==> config.mk <==
export PLATFORM = ihp-sg13g2
export DESIGN_NAME = l1_miss_arbiter
export DESIGN_NICKNAME = d
export VERILOG_FILES = /design/src/rtl/l1_miss_arbiter.sv
export SDC_FILE = /design/constraint.sdc
export NUM_CORES = 1
export LEC_CHECK = 0
export ABC_AREA = 1
export BUFFER_PORTS_ARGS = -buffer_cell sg13g2_buf_2
export CAP_MARGIN = 20
export CORE_AREA = 22 22 272 275
export DETAILED_ROUTE_END_ITERATION = 8
export DIE_AREA = 0 0 294 297
export SLEW_MARGIN = 20
export SYNTH_ARGS = -nofsm -noshare
export SYNTH_HDL_FRONTEND = slang
export SYNTH_SLANG_ARGS = --single-unit
==> constraint.sdc <==
create_clock -name CLK -period 1.3 [get_ports CLK]
set_input_delay 0.325 -clock CLK [delete_from_list [all_inputs] [get_ports CLK]]
set_output_delay 0.325 -clock CLK [all_outputs]
set_load 0.005 [all_outputs]
==> src/rtl/l1_miss_arbiter.sv <==
// Arbitrates the icache and dcache miss masters onto the single L2 wishbone slave.
// Data side has fixed priority; a starvation counter forces an icache grant after STARVE_LIMIT data grants.
module l1_miss_arbiter #(
  parameter int unsigned ADDR_WIDTH   = 12,
  parameter int unsigned DATA_WIDTH   = 128,
  parameter int unsigned SEL_WIDTH    = 16,
  parameter int unsigned STARVE_LIMIT = 4
) (
  input  logic                  CLK,
  input  logic                  RST,
  input  logic                  i_cyc,
  input  logic                  i_stb,
  input  logic                  i_we,
  input  logic [ADDR_WIDTH-1:0] i_adr,
  input  logic [SEL_WIDTH-1:0]  i_sel,
  input  logic [DATA_WIDTH-1:0] i_dat_w,
  output logic [DATA_WIDTH-1:0] i_dat_r,
  output logic                  i_ack,
  input  logic                  d_cyc,
  input  logic                  d_stb,
  input  logic                  d_we,
  input  logic [ADDR_WIDTH-1:0] d_adr,
  input  logic [SEL_WIDTH-1:0]  d_sel,
  input  logic [DATA_WIDTH-1:0] d_dat_w,
  output logic [DATA_WIDTH-1:0] d_dat_r,
  output logic                  d_ack,
  output logic                  l2_cyc,
  output logic                  l2_stb,
  output logic                  l2_we,
  output logic [ADDR_WIDTH-1:0] l2_adr,
  output logic [SEL_WIDTH-1:0]  l2_sel,
  output logic [DATA_WIDTH-1:0] l2_dat_w,
  input  logic [DATA_WIDTH-1:0] l2_dat_r,
  input  logic                  l2_ack,
  input  logic                  l2_rty,
  output logic                  grant_i,
  output logic                  grant_d
);

  localparam int unsigned CNT_W = 4;
  localparam logic [CNT_W-1:0] LIMIT = CNT_W'(STARVE_LIMIT);

  typedef enum logic [1:0] {IDLE, OWN_I, OWN_D} state_e;

  state_e           state_q, state_d;
  logic [CNT_W-1:0] starve_cnt_q, starve_cnt_d;
  logic             req_i, req_d;

  assign req_i = i_cyc & i_stb;
  assign req_d = d_cyc & d_stb;

  always_ff @(posedge CLK) begin
    if (RST) begin
      state_q      <= IDLE;
      starve_cnt_q <= '0;
    end else begin
      state_q      <= state_d;
      starve_cnt_q <= starve_cnt_d;
    end
  end

  // Arbitration only happens in IDLE, which also provides the bubble between grants.
  always_comb begin
    state_d      = state_q;
    starve_cnt_d = starve_cnt_q;
    case (state_q)
      IDLE: begin
        if (req_d && (!req_i || (starve_cnt_q != LIMIT))) begin
          state_d = OWN_D;
          if (req_i && (starve_cnt_q < LIMIT)) starve_cnt_d = starve_cnt_q + CNT_W'(1);
        end else if (req_i) begin
          state_d      = OWN_I;
          starve_cnt_d = '0;
        end
      end
      OWN_I: if (l2_ack || l2_rty || !i_cyc) state_d = IDLE;
      OWN_D: if (l2_ack || l2_rty || !d_cyc) state_d = IDLE;
      default: state_d = IDLE;
    endcase
  end

  // Owner's bus is muxed straight through; ack returns with no added latency.
  always_comb begin
    l2_cyc   = 1'b0;
    l2_stb   = 1'b0;
    l2_we    = 1'b0;
    l2_adr   = '0;
    l2_sel   = '0;
    l2_dat_w = '0;
    i_ack    = 1'b0;
    d_ack    = 1'b0;
    case (state_q)
      OWN_I: begin
        l2_cyc   = i_cyc;
        l2_stb   = i_stb;
        l2_we    = i_we;
        l2_adr   = i_adr;
        l2_sel   = i_sel;
        l2_dat_w = i_dat_w;
        i_ack    = l2_ack;
      end
      OWN_D: begin
        l2_cyc   = d_cyc;
        l2_stb   = d_stb;
        l2_we    = d_we;
        l2_adr   = d_adr;
        l2_sel   = d_sel;
        l2_dat_w = d_dat_w;
        d_ack    = l2_ack;
      end
      default: ;
    endcase
  end

  assign grant_i = (state_q == OWN_I);
  assign grant_d = (state_q == OWN_D);
  assign i_dat_r = l2_dat_r;
  assign d_dat_r = l2_dat_r;

endmodule
==> impl_metrics.py, run 1 <==
metrics = {
    "detailed_routing": {
        "post_drt_via_cell_ratio": 5.090,
        "dr_wl_metal3_microns": 22140,
        "drc_errors": 0,
        "dr.pass1.iters": 4,
        "wl_per_cell_microns": 40.26,
        "wl_metal2_microns": 21050,
        "vias": 5782,
        "first_iter_violations": 317,
        "ant_nets": 0,
        "dr_wl_metal4_microns": 2392,
        "wl_microns": 45740,
    },
    "grt": {
        "grt-ovfl-total": 0,
        "antenna_found_initial": 0,
        "grt_pass1_vias": 5731,
        "grt_util_all_layers": 0.06291,
        "grt_start_max_net_pins": 9,
        "grt_pass1_wl_microns": 57140,
    },
    "synthesis": {
        "yosysMostFrequentCell": "buf_1",
        "synth_cells": 829,
        "synth_seq_cells": 6,
        "synth.cell_area_sq_mm": 0.006711,
        "yosysTopAreaCell": "buf_1",
        "post_synth.cell_area_avg_sq_um": 8.096,
        "yosysTopAreaCellShare": 0.2779,
        "synth-main-ff-cell": "dfrbpq_1",
        "yosysSeqAreaShare": 0.04380,
        "synth.distinct_cells": 21,
        "synthTopCellsByArea": "buf_1, o21ai_1, nand2_1",
        "yosys-top-cells-count": "buf_1, inv_1, nand2_1",
        "yosys_warnings": 1,
    },
    "floorplan": {
        "die_area_sq_mm": 0.08732,
        "die_y_microns": 297,
        "boundaryPins": 869,
        "design.core.area_sq_mm": 0.06227,
        "start_util": 0.1078,
        "row_count": 66,
        "taps": 0,
        "die_w_microns": 294,
    },
    "power_and_ir_drop": {
        "p_sw_uw": 970.6,
        "combinationalPowerShare": 0.817,
        "p_int_mw": 1.747,
        "power_frac_clock": 0.083,
        "power_frac_seq": 0.099,
        "irDropWorstVdd_mv": 5.405,
        "p_leak_nw": 3259,
        "power.density_mw_per_mm2": 230.6,
        "swShare": 0.3567,
    },
    "clock_tree": {
        "cts_buffer_depth": 2,
        "path_clk_slew_ps": 20,
        "cts_hold_buffers": 0,
        "numCtsBuffers": 3,
        "cts_sinks": 6,
        "cts_max_level": 1,
        "worstSkewPairLatency_ps": 120,
        "cts-root-buf": "buf_8",
        "cts_tree": "built",
    },
    "critical_path": {
        "worst-path-max-fanout": 6,
        "endpoint_kind": "primary output",
        "required_ps": 980,
        "startpoint": "state_q[1]",
        "start_kind": "register",
        "worstSetupPathType": "register to primary output",
        "crit-reg2reg-launch": "state_q[1]",
        "crit_arrival_ps": 1080,
    },
    "timing": {
        "maxSlewViolCount": 0,
        "hold_violations": 0,
        "rsz0062_at_grt": "true",
        "setup_viol": 98,
        "drv_fanout": 0,
        "finalSetupTns_ps": -3710,
        "clock-skew-final_ps": 1.087,
        "fmax_mhz": 713.1,
        "post-route-min-period_ps": 1402,
        "fin_crit_sh": 1.079,
        "worst_pin_slew_ps": 183.5,
        "timing.final.ws_setup_ps": -102.4,
        "relSlewSlack": 0.9268,
    },
    "status": {
        "status": "finished, violations left",
        "violations": "negative setup slack",
    },
    "run": {
        "cap_violations": 0,
    },
    "placed_design": {
        "portBuffers": 484,
        "dpl.cell_count": 1100,
        "placed_cell_area_sq_mm": 0.009547,
        "hpwlAfterDp_microns": 41910,
        "place_congestion": 0.6280,
    },
    "hold_path": {
        "hp-start": "starve_cnt_q[3]",
        "hold_path.class": "register to register",
    },
    "cells_and_area": {
        "final_area_sq_mm": 0.01180,
        "n_antenna_cell": 0,
        "final_layout_size_suffix_gt1_frac": 0.5687,
        "area_growth_pct": 75.80,
        "layoutNonFillerInstCount": 1136,
        "nNetsFinal": 1588,
    },
}
[layout by cell type, fill, tap and decap left out, types with 6 or more instances in the layout]
cell / count
inv_1: 167
nor2_2: 7
o21ai_1: 158
buf_16: 39
buf_2: 493
nand2_1: 115
tiehi: 6
buf_1: 17
nand2_2: 56
buf_8: 38
nand3_1: 9
a21oi_1: 6
buf_4: 6
[layout make-up]
type | count | area [sq um]
clock buffer | 3 | 70.76
fill | 4584 | 50470
inverter | 172 | 948.9
multi-input combinational | 359 | 3161
sequential | 6 | 297.6
tie | 6 | 43.55
timing repair buffer | 590 | 7278
[flip-flops by register name, indices dropped and copies added, names as in the netlist]
register,count
starve_cnt_q,4
state_q,2
[cell families (layout without fill, tap and decap cells)]
family	count (synthesis)	in the layout	synth area share
compound gates	164	164	0.2217
buf+inv	463	765	0.5134
flops	6	6	0.04380
other cells	1	6	0.001081
simple gates	195	195	0.2201
[power by group through the flow]
stage	clock network (mW)	logic, mW	registers [mW]
floorplan	0	0.757	0.271
global placement	0	1.62	0.269
detailed placement	0	1.62	0.270
CTS	0.229	1.88	0.270
global route	0.238	2.40	0.271
finish	0.227	2.22	0.271
[routing by layer]
layer | track usage | part of all wire | up-vias
Metal1 | - | - | 2832
Metal2 | 0.1360 | 0.46 | 2710
Metal3 | 0.1086 | 0.48 | 230
Metal4 | 0.009303 | 0.052 | 10
Metal5 | 0.0008725 | 0.0034 | -
[through the flow]
| stage | utilization | power [mW] | hold slack (ps) | setup WS, ps |
|---|---|---|---|---|
| CTS | 0.1675 | 2.376 | 299.7 | -132.3 |
| finish | 0.1895 | 2.721 | 295.9 | -102.4 |
| detailed placement | 0.1533 | 1.893 | 293.3 | -103.7 |
| global placement | 0.1533 | 1.893 | 290.1 | -94.55 |
| global route | 0.1895 | 2.907 | 324.0 | -186.7 |
| floorplan | - | 1.028 | 275.8 | 262.0 |
[worst paths after layout]
path	endpoint	slack [ps]	cells past startpoint
setup / recovery	l2_sel[14]	-100	8
hold / removal	starve_cnt_q[3]	300	1
setup reg to reg	starve_cnt_q[0]	300	8
hold reg to reg	starve_cnt_q[3]	300	1
[critical path, cell delays in order, from the launching register on]
cell	delay, ps
dfrbpq_2	180
buf_2	80
nor2_2	80
inv_4	70
buf_16	90
buf_16	80
buf_8	70
o21ai_1	160
buf_2	140
[what timing repair did]
item / in CTS / in global routing
pin swaps: 16 / 28
resized for setup: 86 / 137
setup buffers: 14 / 24
setup endpoints to repair: 154 / 159
(Power assumes the default switching activity.)
==> run 2, diff against run 1 <==
Settings changed: ABC_AREA 1 to unset, CORE_AREA 22 22 272 275 to 22 22 275 278, DIE_AREA 0 0 294 297 to 0 0 297 300.
==> run 2 against run 1 <==
Against the previous run: the flow still finishes with violations (negative setup slack); synthesized cell count down 21%; area after synthesis down 15%; final cell count down 17%; critical path type unchanged; critical endpoint is now l2_dat_w[98].
==> impl_metrics.py, run 2 <==
metrics = {
    "power_and_ir_drop": {
        "p_int_mw": 1.236,
        "p_sw_uw": 641.1,
        "swShare": 0.3410,
        "combinationalPowerShare": 0.739,
        "finalPower_mw": 1.880,
        "irDropWorstVdd_mv": 2.899,
        "power_frac_seq": 0.138,
        "power_frac_clock": 0.123,
        "power.density_mw_per_mm2": 178.4,
        "p_leak_nw": 3439,
    },
    "grt": {
        "grt_start_max_net_pins": 9,
        "grt_util_all_layers": 0.08263,
        "grt_pass1_vias": 5472,
        "grt_pass1_wl_microns": 72190,
        "antenna_found_initial": 1,
        "grt-ovfl-total": 0,
    },
    "detailed_routing": {
        "post_drt_via_cell_ratio": 6.176,
        "drc_errors": 0,
        "wl_microns": 60120,
        "dr.pass1.iters": 4,
        "first_iter_violations": 633,
        "wl_per_cell_microns": 63.82,
        "vias": 5818,
        "ant_nets": 0,
    },
    "placed_design": {
        "place_congestion": 0.6668,
        "dpl.cell_count": 928,
        "portBuffers": 484,
        "placed_cell_area_sq_mm": 0.008738,
        "pre_cts_ws_ps": -122.7,
        "hpwlAfterDp_microns": 56570,
    },
    "status": {
        "violations": "negative setup slack",
        "status": "finished, violations left",
    },
    "floorplan": {
        "taps": 0,
        "start_util": 0.08915,
        "die_w_microns": 297,
        "boundaryPins": 869,
        "row_count": 67,
        "die_y_microns": 300,
        "die_area_sq_mm": 0.08910,
        "design.core.area_sq_mm": 0.06394,
    },
    "synthesis": {
        "yosys-top-cells-count": "buf_1, inv_1, a22oi_1",
        "ys_area_sq_mm": 0.005695,
        "post_synth.cell_area_avg_sq_um": 8.664,
        "synth-main-ff-cell": "dfrbpq_1",
        "yosysSeqAreaShare": 0.05161,
        "yosysTopAreaCellShare": 0.3263,
        "yosys_warnings": 1,
        "yosysTopAreaCell": "buf_1",
        "synth_cells": 658,
        "synth.cell_area_sq_mm": 0.005701,
        "synthTopCellsByArea": "buf_1, a22oi_1, inv_1",
        "yosysMostFrequentCell": "buf_1",
        "synth_seq_cells": 6,
        "synth.distinct_cells": 24,
    },
    "timing": {
        "drv_fanout": 0,
        "finalSetupTns_ps": -3748,
        "maxSlewViolCount": 0,
        "clock-skew-final_ps": 1.067,
        "whs_ps": 334.6,
        "relSlewSlack": 0.9129,
        "fin_crit_sh": 1.068,
        "hold_violations": 0,
        "worst_pin_slew_ps": 218.4,
        "fmax_mhz": 720.1,
        "setup_viol": 122,
        "post-route-min-period_ps": 1389,
        "rsz0062_at_grt": "true",
        "timing.final.ws_setup_ps": -88.71,
    },
    "critical_path": {
        "worst-path-max-fanout": 8,
        "max_stage_delay_ps": 200,
        "worstSetupPathType": "register to primary output",
        "path_cells": "buf_1 > nor2b_2 > buf_8 > buf_2 > buf_8 > a22oi_1 > inv_1 > buf_2",
        "crit_family": "buffers and inverters",
        "regToRegEndpoint": "starve_cnt_q[2]",
        "required_ps": 980,
        "endpoint_kind": "primary output",
        "worst_path_max_delay_cell": "dfrbpq_2",
        "start_kind": "register",
        "path_buf_inv": 6,
        "crit_arrival_ps": 1060,
        "reg2reg_depth": 4,
        "rrSetupSlack_ps": 310,
        "crit-reg2reg-launch": "state_q[1]",
    },
    "clock_tree": {
        "worstSkewPairLatency_ps": 120,
        "cts_tree": "built",
        "numCtsBuffers": 3,
        "cts_buffer_depth": 2,
        "cts_sinks": 6,
        "cts_max_level": 1,
        "cts-root-buf": "buf_8",
        "cts_hold_buffers": 0,
        "path_clk_slew_ps": 20,
    },
    "hold_path": {
        "holdPathEnd": "starve_cnt_q[3]",
        "hold_depth": 2,
        "hold_path.class": "register to register",
        "hp-start": "starve_cnt_q[3]",
    },
    "cells_and_area": {
        "final_cell_mix": "buf_2, a22oi_1, inv_1",
        "fin_util": 0.1649,
        "biggestRegsByFlops": "starve_cnt_q x4, state_q x2",
        "largest_reg_flops": 4,
        "top_register": "starve_cnt_q",
        "nNetsFinal": 1394,
        "n_antenna_cell": 0,
        "area_growth_pct": 84.91,
        "layoutNonFillerInstCount": 942,
        "final_common_cell": "buf_2",
        "final_layout_size_suffix_gt1_frac": 0.6104,
        "final_area_sq_mm": 0.01054,
    },
    "run": {
        "cap_violations": 0,
    },
}
[run 2: cell types whose count changed after synthesis, moves of 3 or more]
cell / before / now
nor2_2: 5 / 0
o21ai_1: 158 / 4
nand3_1: 9 / 4
a22oi_1: 0 / 159
buf_4: 16 / 10
nand2b_1: 0 / 3
inv_1: 169 / 160
buf_2: 3 / 14
nand2_1: 167 / 3
[run 2: layout make-up]
| class | count | area [sq um] |
|---|---|---|
| fillers | 4768 | 53400 |
| repair buffers | 568 | 7122 |
| multi-input cells | 199 | 2123 |
| inverters | 160 | 885.4 |
| flip-flops and latches | 6 | 297.6 |
| clock buffers | 3 | 70.76 |
| tie cells | 6 | 43.55 |
[run 2: worst max-delay path by stage]
stage                         endpoint        from  depth (start not counted)  slack, ps
after floorplan              l2_adr[0]  state_q[1]                          6        230
after global placement    l2_dat_w[72]  state_q[0]                          8       -110
after detailed placement     l2_sel[2]  state_q[0]                          8       -120
after CTS                 l2_dat_w[67]  state_q[0]                          8        -80
after global routing         l2_sel[2]  state_q[0]                          8       -170
final                     l2_dat_w[98]  state_q[0]                          8        -90
[run 2: cell families after synthesis]
| family | Yosys count | synth area share |
|---|---|---|
| buf+inv | 452 | 0.5767 |
| compound gates | 170 | 0.3223 |
| simple gates | 29 | 0.04811 |
| flops | 6 | 0.05161 |
| other cells | 1 | 0.001274 |
[run 2: layer usage]
layer	GRT usage	wire (microns)
Metal3	0.1306	26570
Metal5	0.001646	379
Metal4	0.01313	4416
Metal2	0.1932	28760
[run 2: tightest hold or removal path, stage by stage (launching register included)]
cell and delay (ps):
dfrbpq_1 210, nand2b_1 60, a21oi_1 30
[run 2: timing repair]
action	4_1_cts	5_1_grt
resized for setup	100	59
gates cloned	0	0
setup buffers	3	10
endpoints found under the setup margin	157	160
pin swaps	59	53
[run 2: power groups by stage]
stage / Combinational, mW / Sequential (mW) / Clock, mW
floorplan: 0.492 / 0.261 / 0
global placement: 1.11 / 0.259 / 0
detailed placement: 1.11 / 0.259 / 0
CTS: 1.27 / 0.259 / 0.233
global route: 1.48 / 0.260 / 0.246
finish: 1.39 / 0.259 / 0.232
==> run 3, diff against run 2 <==
Settings changed: CORE_AREA 22 22 275 278 to 22 22 274 277, DIE_AREA 0 0 297 300 to 0 0 296 299.
Clock period 1.3 ns to 1.8 ns, I/O delays scaled along.
==> run 3 against run 2 <==
Against the previous run: largest power group unchanged; critical path depth rose by 2; the run now ends clean; critical endpoint is now l2_sel[12]; combinational power decreased by 46%; first-iteration DRC count decreased by 13%; die area fell by 0.67%; final cell count shrank 2.2%; core utilization down 3.3 points; clock power fell by 28%; via count shrank 3.9%.
==> impl_metrics.py, run 3 (synthesis results as in run 2) <==
metrics = {
    "critical_path": {
        "worstSetupPathType": "register to primary output",
        "max_stage_delay_ps": 220,
        "crit_arrival_ps": 1220,
        "crit-reg2reg-launch": "state_q[1]",
        "worst_path_max_delay_cell": "dfrbpq_2",
        "required_ps": 1350,
        "worst-path-max-fanout": 8,
        "reg2reg_depth": 5,
        "start_kind": "register",
        "endpoint_kind": "primary output",
        "regToRegEndpoint": "state_q[1]",
        "rrSetupSlack_ps": 830,
        "cpMostUsedCell": "buf_2",
        "path_cells": "inv_1 > nor2_2 > buf_8 > buf_2 > buf_2 > buf_2 > buf_1 > a22oi_1 > inv_1 > buf_2",
    },
    "timing": {
        "fmax_mhz": 598.5,
        "setup_viol": 0,
        "clock-skew-final_ps": 1.910,
        "relSlewSlack": 0.9082,
        "timing.final.ws_setup_ps": 129.2,
        "rsz0062_at_grt": "false",
        "drv_fanout": 0,
        "fin_crit_sh": 0.9282,
        "whs_ps": 341.1,
        "worst_pin_slew_ps": 230.1,
        "hold_violations": 0,
        "finalSetupTns_ps": 0,
        "post-route-min-period_ps": 1671,
        "maxSlewViolCount": 0,
    },
    "floorplan": {
        "die_y_microns": 299,
        "taps": 0,
        "design.core.area_sq_mm": 0.06370,
        "die_area_sq_mm": 0.08850,
        "start_util": 0.08950,
        "boundaryPins": 869,
        "die_w_microns": 296,
        "row_count": 67,
    },
    "power_and_ir_drop": {
        "irDropWorstVdd_mv": 1.928,
        "power.density_mw_per_mm2": 131.2,
        "p_leak_nw": 3473,
        "finalPower_mw": 1.102,
    },
    "detailed_routing": {
        "dr_wl_metal3_microns": 27400,
        "post_drt_via_cell_ratio": 6.069,
        "vias": 5590,
        "ant_nets": 0,
        "wl_per_cell_microns": 64.85,
        "dr.pass1.iters": 4,
        "drc_errors": 0,
        "wl_microns": 59730,
        "wl_metal2_microns": 28380,
        "first_iter_violations": 548,
        "dr_wl_metal4_microns": 3750,
    },
    "hold_path": {
        "hold_path.class": "register to register",
        "holdPathEnd": "starve_cnt_q[3]",
        "hold_depth": 2,
        "hp-start": "starve_cnt_q[3]",
    },
    "clock_tree": {
        "cts-root-buf": "buf_8",
        "numCtsBuffers": 3,
        "worstSkewPairLatency_ps": 120,
        "cts_tree": "built",
        "post-cts-setup-buffers": 0,
        "cts_hold_buffers": 0,
        "cts_buffer_depth": 2,
        "path_clk_slew_ps": 20,
        "cts_max_level": 1,
        "cts_sinks": 6,
    },
    "grt": {
        "grt-ovfl-total": 0,
        "grt_pass1_vias": 5403,
        "grt_pass1_wl_microns": 71960,
        "grt_util_all_layers": 0.08302,
        "antenna_found_initial": 0,
        "grt_start_max_net_pins": 9,
    },
    "cells_and_area": {
        "largest_reg_flops": 4,
        "final_layout_size_suffix_gt1_frac": 0.5646,
        "n_antenna_cell": 0,
        "final_common_cell": "buf_2",
        "top_register": "starve_cnt_q",
        "area_growth_pct": 47.36,
        "final_cell_mix": "buf_2, inv_1, a22oi_1",
        "nNetsFinal": 1373,
        "biggestRegsByFlops": "starve_cnt_q x4, state_q x2",
        "layoutNonFillerInstCount": 921,
    },
    "placed_design": {
        "dpl.cell_count": 918,
        "place_congestion": 0.6635,
        "hpwlAfterDp_microns": 56630,
        "pre_cts_ws_ps": 90.77,
        "portBuffers": 484,
    },
    "status": {
        "status": "finished, final reports clean",
    },
    "run": {
        "cap_violations": 0,
    },
}
## run 3: changes by cell type in the layout (fill, tap and decap cells not counted)
cell,previous run,this run
buf_8,65,8
inv_4,1,0
buf_4,6,5
inv_1,154,160
buf_1,9,37
buf_2,462,500
buf_16,29,0
inv_2,5,0
## run 3: repair_timing
item,CTS,global route
gates resized for setup,4,7
pin swaps,2,2
endpoints found under the setup margin,14,59
## run 3: through the flow
stage          instance area [sq um]  utilization
6_report                        8401       0.1319
5_1_grt                         8401       0.1319
4_1_cts                         8383       0.1316
3_5_place_dp                    8303       0.1303
3_3_place_gp                    8295       0.1302
2_1_floorplan                   5737            -
## run 3: power breakdown
group / switching, mW / internal (mW) / total [mW]
Sequential: 0.00350 / 0.185 / 0.189
Clock: 0.0425 / 0.122 / 0.168
Combinational: 0.369 / 0.376 / 0.745
## run 3: layer usage
layer	GRT usage	vias up	share of wire
Metal3	0.1368	378	0.46
Metal1	-	2405	-
Metal5	0.0005769	-	0.0032
Metal2	0.1924	2795	0.48
Metal4	0.008983	12	0.063
## run 3: worst max path at each step
stage                           from          end  slack, ps  cells past startpoint
final                     state_q[0]   l2_sel[12]        130                     10
after global routing      state_q[0]   l2_sel[12]         30                     10
after CTS                 state_q[0]   l2_sel[12]          9                     10
after detailed placement  state_q[1]  l2_dat_w[7]         90                      7
after global placement    state_q[1]  l2_dat_w[7]        110                      7
after floorplan           state_q[1]    l2_adr[0]        600                      6
## run 3: final cells by class
cell class                      count  area [sq um]
Fill cell                        4932         55300
Timing Repair Buffer              547          4995
Multi-Input combinational cell    199          2123
Inverter                          160         870.9
Sequential cell                     6         297.6
Clock buffer                        3         70.76
Tie cell                            6         43.55
## run 3: critical path: cells and delay by family, from the launching register on
family | cells | cell delay [ps]
buf+inv | 8 | 730
flops | 1 | 220
simple gates | 1 | 80
compound gates | 1 | 70
